<file path="src/rtl/lighthouse_emitter.sv">
// lighthouse_emitter: V1-style base station pulse train on one pin.
// Encoded sync flash per frame, optional sweep, alternating X/Y axis.
module lighthouse_emitter #(
  parameter int FRAME_CYCLES = 400000,
  parameter int SYNC_BASE    = 3000,
  parameter int SYNC_STEP    = 500,
  parameter int SWEEP_WIDTH  = 480,
  parameter int MIN_GAP      = 1000,
  parameter int COUNT_BITS   = 19
) (
  input  logic                  clk,
  input  logic                  reset,
  input  logic                  enable,
  input  logic [COUNT_BITS-1:0] angle_x,
  input  logic [COUNT_BITS-1:0] angle_y,
  input  logic                  skip,
  input  logic                  data,
  output logic                  light,
  output logic                  axis,
  output logic                  frame_start,
  output logic                  data_taken,
  output logic                  sweep_skipped
);

  localparam int W = COUNT_BITS;

  localparam logic [W-1:0] LAST  = W'(FRAME_CYCLES - 1);
  localparam logic [W-1:0] BASE  = W'(SYNC_BASE);
  localparam logic [W-1:0] STEP  = W'(SYNC_STEP);
  localparam logic [W-1:0] ONE   = W'(1);
  localparam logic [W:0]   ONE_W = (W+1)'(1);
  localparam logic [W:0]   FRM_W = (W+1)'(FRAME_CYCLES);
  localparam logic [W:0]   GAP_W = (W+1)'(MIN_GAP);
  localparam logic [W:0]   SWP_W = (W+1)'(SWEEP_WIDTH);

  typedef enum logic [2:0] {
    IDLE,
    SYNC,
    GAP,
    SWEEP,
    TAIL
  } state_t;

  state_t state, state_d;

  logic [W-1:0] t, t_d;
  logic [W-1:0] angle_q;
  logic         skip_q, data_q;

  logic         first;
  logic         skip_e, data_e;
  logic [W-1:0] angle_e;
  logic [2:0]   code;
  logic [W-1:0] sync_len;
  logic [W:0]   sweep_end;
  logic         valid;
  logic         wrap;

  // On frame cycle 0 the live inputs are used; latched copies afterwards.
  assign first   = (state == SYNC) && (t == '0);
  assign skip_e  = first ? skip : skip_q;
  assign data_e  = first ? data : data_q;
  assign angle_e = first ? (axis ? angle_y : angle_x) : angle_q;

  assign code      = {skip_e, data_e, axis};
  assign sync_len  = BASE + STEP * W'(code);
  assign sweep_end = {1'b0, angle_e} + SWP_W - ONE_W;
  assign valid     = ({1'b0, angle_e} >= {1'b0, sync_len} + GAP_W)
                  && ({1'b0, angle_e} + SWP_W <= FRM_W);
  assign wrap      = (state != IDLE) && (t == LAST);

  // Next-state and frame counter; frame wrap overrides every phase.
  always_comb begin
    state_d = state;
    t_d     = t;
    unique case (state)
      IDLE: begin
        t_d = '0;
        if (enable) state_d = SYNC;
      end
      SYNC: begin
        t_d = t + ONE;
        if (t == sync_len - ONE) state_d = GAP;
      end
      GAP: begin
        t_d = t + ONE;
        if (valid && (t == angle_e - ONE)) state_d = SWEEP;
      end
      SWEEP: begin
        t_d = t + ONE;
        if ({1'b0, t} == sweep_end) state_d = TAIL;
      end
      TAIL: begin
        t_d = t + ONE;
      end
      default: begin
        state_d = IDLE;
        t_d     = '0;
      end
    endcase
    if (wrap) begin
      state_d = enable ? SYNC : IDLE;
      t_d     = '0;
    end
  end

  // State and counter registers.
  always_ff @(posedge clk or posedge reset) begin
    if (reset) begin
      state <= IDLE;
      t     <= '0;
    end else begin
      state <= state_d;
      t     <= t_d;
    end
  end

  // Frame parameters held for the rest of the frame; axis flips on wrap.
  always_ff @(posedge clk or posedge reset) begin
    if (reset) begin
      skip_q  <= 1'b0;
      data_q  <= 1'b0;
      angle_q <= '0;
      axis    <= 1'b0;
    end else begin
      if (first) begin
        skip_q  <= skip;
        data_q  <= data;
        angle_q <= angle_e;
      end
      if (wrap) axis <= ~axis;
    end
  end

  // Registered pin and strobes so the emitter never glitches.
  always_ff @(posedge clk or posedge reset) begin
    if (reset) begin
      light         <= 1'b0;
      frame_start   <= 1'b0;
      data_taken    <= 1'b0;
      sweep_skipped <= 1'b0;
    end else begin
      light         <= (state == SYNC) || (state == SWEEP);
      frame_start   <= first;
      data_taken    <= first;
      sweep_skipped <= first && !valid;
    end
  end

endmodule

</file>
<file path="config.mk">
export PLATFORM = asap7
export DESIGN_NAME = lighthouse_emitter
export DESIGN_NICKNAME = d
export VERILOG_FILES = /design/src/rtl/lighthouse_emitter.sv
export SDC_FILE = /design/constraint.sdc
export NUM_CORES = 1
export LEC_CHECK = 0
export BUFFER_PORTS_ARGS = -buffer_cell BUFx2_ASAP7_75t_R
export CELL_PAD_IN_SITES_DETAIL_PLACEMENT = 0
export CELL_PAD_IN_SITES_GLOBAL_PLACEMENT = 1
export CORE_UTILIZATION = 35
export CORNER = WC
export CTS_CLUSTER_DIAMETER = 40
export DETAILED_ROUTE_END_ITERATION = 6
export PLACE_DENSITY_LB_ADDON = 0.1
export RECOVER_POWER = 50
export SLEW_MARGIN = 20
export SYNTH_ARGS = -nofsm -noshare
export SYNTH_HDL_FRONTEND = slang
export SYNTH_SLANG_ARGS = --single-unit
</file>
<file path="constraint.sdc">
# times in ps, capacitances in fF
create_clock -name clk -period 1060 [get_ports clk]
set_input_delay 159 -clock clk [delete_from_list [all_inputs] [get_ports clk]]
set_output_delay 159 -clock clk [all_outputs]
set_load 10 [all_outputs]
</file>
# ---- Word level (Yosys, flattened, before mapping)
# Cells that the tools add are included.
# Widths: inputs -> output; s select.
dict set report word_totals {
  ff_bits 47
  inputBits 43
  out_inout_bits 5
  wordCells 58
}
dict set report classes {
  addsub 7
  n_mul 1
  n_lt_le_gt_ge 2
  n_eq_ne 13
  n_mux 13
  bitwise_logic 1
  reduce_logical 12
}
# op n
set op_table {}
lappend op_table {{$mux 19} 4}
lappend op_table {{$eq 19x19->1} 2}
lappend op_table {{$add 19x9->20 const B} 1}
lappend op_table {{$eq 19x20->1} 1}
lappend op_table {{$le 20x19->1 const B} 1}
lappend op_table {{$sub 20x1->20 const B} 1}
lappend op_table {{$add 19x1->19 const B} 1}
lappend op_table {{$eq 19x19->1 const B} 1}
lappend op_table {{$ge 19x14->1} 1}
lappend op_table {{$logic_not 19->1} 1}
lappend op_table {{$sub 19x1->19 const B} 1}
lappend op_table {{$mux 3} 5}
lappend op_table {{$pmux 3 s5} 1}
lappend op_table {{$add 13x10->14 const B} 1}
lappend op_table {{$sub 13x1->14 const B} 1}
lappend op_table {{$add 12x12->13 const A} 1}
lappend op_table {{$mul 7x3->10 const A} 1}
lappend op_table {{$ne 3x3->1 const B} 3}
lappend op_table {{$eq 3x2->1 const B} 2}
lappend op_table {{$logic_and 1x1->1} 5}
lappend op_table {{$reduce_and 5->1} 1}
lappend op_table {{$reduce_or 4->1} 1}
lappend op_table {{$eq 3x1->1 const B} 1}
lappend op_table {{$eq 3x3->1 const B} 1}
lappend op_table {{other kinds (8)} 10}

# ---- Depth between registers and ports, before layout
# Gate-level depths: netlist of run 1.
dict set report logic_depth {
  word_depth 12
  mapped_depth 17
  ltp_nobuf 13
}

# ---- Worst setup path after synthesis of run 1
# OpenSTA, ideal clock, no wires.
dict set report synth_timing {
  kind {reg-to-reg}
  startpoint {register t[11]}
  endpoint {register state[1]}
  setup_time_ps 11.9
  t_arrival_ps 853.1
  required_ps 1048.1
  slack_ps 195.0
  path_stages_with_launch 18
  path_buffers 4
  period_less_slack_ps 865.0
  cell_sequence {DFFASRHQNx1 -> BUFx6f -> NAND2x2 -> OR5x1 -> BUFx6f -> OR3x1 -> BUFx6f -> AND2x2 -> AO21x1 -> BUFx2 -> INVx1 -> XNOR2x2 -> XNOR2x2 -> XNOR2x1 -> OR5x1 -> OR5x1 -> OA211x2 -> OA21x2}
}
dict set report synth_between {
  elab_chain_cells 11
  word_cells_on_any_way 28
  cone_classes {6 x add/sub; 1 x mul; 2 x order compare; 9 x eq/ne; 4 x mux; 6 x reduce/logical}
}
# element line
set synth_rtl {}
lappend synth_rtl {{start: declaration} 46} ;# logic [W-1:0] t, t_d;
lappend synth_rtl {{start signal: assignment} 114} ;# t <= t_d;
lappend synth_rtl {{$logic_not 19->1} 60} ;# assign first = (state == SYNC) && (t == '0);
lappend synth_rtl {{$logic_and 1x1->1} 60}
lappend synth_rtl {{$mux 1} n/a}
lappend synth_rtl {{$mul 7x3->10} 66} ;# assign sync_len = BASE + STEP * W'(code);
lappend synth_rtl {{$add 12x12->13} 66}
lappend synth_rtl {{$add 13x10->14} 68} ;# assign valid = ({1'b0, angle_e} >= {1'b0, sync_len} + GAP_W)
lappend synth_rtl {{$ge 19x14->1} 68}
lappend synth_rtl {{$logic_and 1x1->1} 69} ;# && ({1'b0, angle_e} + SWP_W <= FRM_W);
lappend synth_rtl {{$logic_and 1x1->1} 87} ;# if (valid && (t == angle_e - ONE)) state_d = SWEEP;
lappend synth_rtl {{$ne 3x3->1 (no line)} n/a}
lappend synth_rtl {{$reduce_and 5->1 (no line)} n/a}
lappend synth_rtl {{end signal: assignment} 113} ;# state <= state_d;
lappend synth_rtl {{end: declaration} 44} ;# state_t state, state_d;
# Parallel ways exist; a longest one is shown, timed or not.
# A chain may end at the register's enable or synchronous reset.

# ---- Worst setup path in the final report of run 1
dict set report layout_timing {
  startpoint {register t[4]}
  endpoint {register state[2]}
}
# Same word-level chain as after synthesis.

==> results.txt, run 1 <==
status: complete, but fails checks
failing checks: slew limit
Least-Margin Pin Slew: 325 ps
CP max stage delay: 140 ps
clock sink total: 47
list of most frequent post-synthesis cells: NAND2x1 (53), AND3x1 (51), AO21x1 (50), AND2x2 (49), INVx1 (49)
Max Slew Vio Count: 24
largest net degree at the start of global routing: 39
total core area: 225 µm²
Chip Width: 17.2 µm
DRC: 0
CP bufs+invs: 1
CTS tree: built
RSZ-0062 raised after global routing: no
Hold Crit Depth: 1
GR Util All Layers: 9.00%
YS warnings: 1
Max FO, Critical Path: 18
worst skew pair latency: 90 ps
Mean Syn Cell Area: 0.122 µm²
global route overflow: 0
Final HPWL DP: 1800 µm
initial core utilization: 35.9%
Post-CTS Setup Bufs: 0
Reg2Reg Depth: 13
library cells used by synthesis: 43
relative slew slack: -1.67%
final hold vios: 0
cts hold-fix bufs: 0
H-tree levels: 2
hold_sp: angle_q[0]$_DFFE_PP0P_
Clock Path Buffers: 2
Area after DPL: 87.5 µm²
largest cells by area after synthesis: DFFASRHQNx1 (22%), XNOR2x2 (8.0%), NAND2x1 (5.8%)
diodes inserted: 0
Yosys reg bits: 47
PD cells: 4540 mW/mm²
Syn Std Cell Area: 80.6 µm²
crit path DAT: 1016 ps
routed len/inst: 2.65 µm
Synth Flop Type: DFFASRHQNx1
initial DRC count: 108
via count: 6626
Leak: 904 nW
Post-Route WL: 2260 µm
worst path required time: 1119 ps
f_max: 1.04 GHz
crit-path leading delay family: simple AND/OR/NAND/NOR gates
Max rail drop VDD: 1380 µV
Setup TNS: 0 ps
share of the synthesized area in the top cell type: 22.1%
clock-pin transition on the worst setup and hold timing paths: 46 ps
reg2reg end: state[2]$_DFFE_PP0P_
Register-to-Register Setup Slack: 102 ps
Worst setup SP type: flip-flop
vias in the first global route: 5853
DIE HEIGHT: 17.2 µm
hold crit path type: reg2reg
Tmin final: 958 ps
Post-DRT Antenna Nets: 0
Slowest cell on crit path: DFFASRHQNx1
CP endpoint kind: flip-flop
most instantiated library cell after synthesis: NAND2x1
area grow syn2layout: 9.62%
drt pass-1 iters: 4
post-synthesis sequential area ratio: 22.1%
number of nets in the layout: 785
crit share post-route: 90.3%
IO buf count: 47
Layout Skew: 8.39 ps
Most common cell on crit path: AO21x1
Yosys top cell by area: DFFASRHQNx1
Final GP Congestion: 0.583
ys async rst share: 100%
worst r2r src: t[4]$_DFF_PP0_
kind of critical path: reg2reg
drt via density: 7.77
first-pass GRT wire length: 3330 µm
fin area: 88.4 µm²
TritonCTS buffer count: 5
die area: 295 µm²
post-cts gate resize count: 0
max cap viols: 0
# rows: 55
io pins: 48
Root Buffer: BUFx4
number of setup violations in the final report: 0
worst hold endpoint: angle_q[0]$_DFFE_PP0P_
cell depth of the worst setup path: 13
Gate Count Post-Synth: 660
share of cells above drive strength 1: 34.9%
cells along the critical path: AND4x1 > AND5x2 > BUFx2 > AO21x1 > AO21x1 > AOI221x1 > OR4x1 > OR3x1 > AO21x1 > OR5x1 > OA22x2 > OR4x1 > AOI21x1
==> final cells by class <==
type	instances	area, µm²
Fill cell	1207	136
Multi-Input combinational cell	512	56.4
Sequential cell	47	17.8
Timing Repair Buffer	75	5.51
Tap cell	110	3.21
Inverter	54	2.45
Tie cell	47	2.06
Clock buffer	6	0.714
Clock inverter	2	0.175
==> cells in the final DEF (no fill, tap or decap), types with 22 or more instances in the layout <==
cell type,netlist,routed
AND2x2,49,49
AND3x1,51,51
AO21x1,50,50
BUFx2,34,72
DFFASRHQNx1,47,47
INVx1,49,48
NAND2x1,53,53
OA21x2,22,22
OR3x1,36,36
TIEHIx1,1,47
XNOR2x2,40,40
==> metal layers <==
metal / vias up / routed length [µm] / GRT usage [%]
M4: 52 / 98 / 1.29
M1: 2466 / - / -
M5: 0 / 56 / 1.95
M6: 0 / 0 / 0
M2: 3826 / 954 / 21.2
M7: - / 0 / 0
M3: 282 / 1150 / 19.0
==> cell families (layout without fill, tap and decap cells) <==
kind of cell / after synthesis / in the layout / share of synthesized area, %
flip-flops: 47 / 47 / 22.1
AO/OA/AOI/OAI: 163 / 163 / 24.1
adder cells (fa/ha/maj): 4 / 4 / 0.651
AND/OR/NAND/NOR: 295 / 295 / 35.3
buffers and inverters: 100 / 137 / 7.83
other: 1 / 47 / 0.0543
XOR/XNOR: 50 / 50 / 9.98
==> power by group <==
| group | leakage, nW | total (mW) | switching, mW | internal [mW] |
|---|---|---|---|---|
| clock | 15.3 | 0.0256 | 0.0151 | 0.0106 |
| sequential | 107 | 0.0694 | 0.0156 | 0.0538 |
| combinational | 781 | 0.306 | 0.168 | 0.138 |
| total | 904 | 0.401 | 0.198 | 0.202 |
==> worst max path at each step <==
stage / from / end / slack, ps
5_1_grt: t[4]$_DFF_PP0_ / state[2]$_DFFE_PP0P_ / 72
6_report: t[4]$_DFF_PP0_ / state[2]$_DFFE_PP0P_ / 102
4_1_cts: t[3]$_DFF_PP0_ / state[2]$_DFFE_PP0P_ / 105
3_3_place_gp: t[3]$_DFF_PP0_ / state[2]$_DFFE_PP0P_ / 110
2_1_floorplan: t[11]$_DFF_PP0_ / state[1]$_DFFE_PP0P_ / 195
3_5_place_dp: t[3]$_DFF_PP0_ / state[2]$_DFFE_PP0P_ / 109
==> registers in the layout, summed over array words and instances, names as in the netlist <==
register	flops
angle_q	19
axis	1
data_q	1
data_taken	1
light	1
skip_q	1
state	3
sweep_skipped	1
t	19
==> per-stage QoR <==
| step | power, mW | hold WS [ps] | utilization [%] | cells | worst slack, ps |
|---|---|---|---|---|---|
| 6_report | 0.401 | 100 | 39.4 | 853 | 102 |
| 2_1_floorplan | 0.340 | 91.1 | - | 706 | 195 |
| 4_1_cts | 0.401 | 102 | 39.4 | 853 | 105 |
| 3_5_place_dp | 0.375 | 102 | 39.0 | 845 | 109 |
| 3_3_place_gp | 0.375 | 102 | 39.0 | 845 | 110 |
| 5_1_grt | 0.417 | 106 | 39.4 | 853 | 71.5 |
(Power assumes the default switching activity.)
==> inputs of run 2 (changes only) <==
clock period = 1040 ps   (was 1060 ps; I/O delays follow)
==> results.txt, run 2 (synthesis results as in run 1) <==
status: complete, but fails checks
failing checks: slew limit
Area after DPL: 87.8 µm²
Final GP Congestion: 0.615
worst r2r src: t[9]$_DFF_PP0_
diodes inserted: 0
DRC: 0
crit share post-route: 91.9%
worst path required time: 1099 ps
worst slack at placement: 93.4 ps
vias in the first global route: 6026
total core area: 225 µm²
IO buf count: 47
worst skew pair latency: 88 ps
cts hold-fix bufs: 0
worst setup path start: t[9]$_DFF_PP0_
post-cts gate resize count: 0
largest net degree at the start of global routing: 39
Max rail drop VDD: 1050 µV
end point of the critical path: state[2]$_DFFE_PP0P_
M3 wire length: 1190 µm
hold crit path type: reg2reg
Post-Route WL: 2350 µm
relative slew slack: -5.68%
hold_sp: angle_q[0]$_DFFE_PP0P_
TritonCTS buffer count: 5
Root Buffer: BUFx4
Top Registers: angle_q (19), t (19), state (3)
fin worst setup slack: 83.8 ps
first-pass GRT wire length: 3480 µm
io pins: 48
initial DRC count: 125
Final HPWL DP: 1870 µm
PD cells: 4650 mW/mm²
Post-DRT Antenna Nets: 0
Layout Skew: 6.30 ps
routed len/inst: 2.75 µm
uppermost routed layer: M5
global route overflow: 0
commonest non-fill, non-tap cell in the layout: BUFx2
Max FO, Critical Path: 18
clock sink total: 47
final-layout fill cell count: 1215
clock-pin transition on the worst setup and hold timing paths: 43 ps
share of cells above drive strength 1: 35.1%
Leak: 906 nW
Post-CTS Setup Bufs: 0
f_max: 1.05 GHz
CP endpoint kind: flip-flop
most frequent cells in the layout: BUFx2 (75), NAND2x1 (53), AND3x1 (51)
drt via density: 7.79
max cap viols: 0
area grow syn2layout: 9.78%
initial core utilization: 35.9%
H-tree levels: 2
Final Total Pwr: 0.411 mW
Setup TNS: 0 ps
post-route insts no fill: 856
Worst setup SP type: flip-flop
drt pass-1 iters: 4
kind of critical path: reg2reg
CTS tree: built
Reg2Reg Depth: 13
final hold vios: 0
fin area: 88.5 µm²
worst hold slack: 94.8 ps
Layout Utilization: 39.4%
number of setup violations in the final report: 0
Least-Margin Pin Slew: 338 ps
# rows: 55
DIE HEIGHT: 17.2 µm
Max Slew Vio Count: 25
M4 wire length: 125 µm
DP Cell Count: 848
Clock Path Buffers: 2
M2 wire length: 977 µm
crit path DAT: 1015 ps
number of nets in the layout: 788
die area: 295 µm²
Chip Width: 17.2 µm
via count: 6670
Register-to-Register Setup Slack: 84 ps
RSZ-0062 raised after global routing: no
GR Util All Layers: 9.44%
reg2reg end: state[2]$_DFFE_PP0P_
Tmin final: 956 ps
## run 2: worst max-delay path: stages, from the launching register on
cell and delay [ps]:
DFFASRHQNx1 122, AND4x1 62, AND5x2 121, BUFx2 106, AO21x1 54, AO21x1 70, AOI221x1 48, OR4x1 61
OR3x1 47, AO21x1 42, OR5x1 61, OA22x2 52, OR4x1 57, AOI21x1 20
## run 2: area by class of cell
class                   instances  area [µm²]  share of cell area [%]
well taps                     110        3.21                    3.62
flip-flops and latches         47        17.8                    20.1
tie cells                      47        2.06                    2.32
inverters                      54        2.45                    2.77
repair buffers                 78        5.80                    6.56
multi-input cells             512        56.4                    63.8
clock buffers                   6       0.583                   0.659
clock inverters                 2       0.146                   0.165
## run 2: how the worst min path moves through the flow
stage,slack (ps),cells after the start,to
final,95,1,angle_q[0]$_DFFE_PP0P_
after global routing,99,1,angle_q[0]$_DFFE_PP0P_
after CTS,96,1,angle_q[0]$_DFFE_PP0P_
after detailed placement,96,1,angle_q[0]$_DFFE_PP0P_
after global placement,95,1,angle_q[0]$_DFFE_PP0P_
after floorplan,91,1,angle_q[0]$_DFFE_PP0P_
## run 2: where the power goes
group	internal, mW	switching [mW]
clock network	0.00822	0.0150
logic	0.142	0.177
registers	0.0548	0.0134
## run 2: per-layer routing
layer  up-vias  GRT usage [%]
M3         312           19.7
M4          60           1.71
M2        3827           22.0
M7           -              0
M6           0              0
M5           0           2.22
M1        2471              -
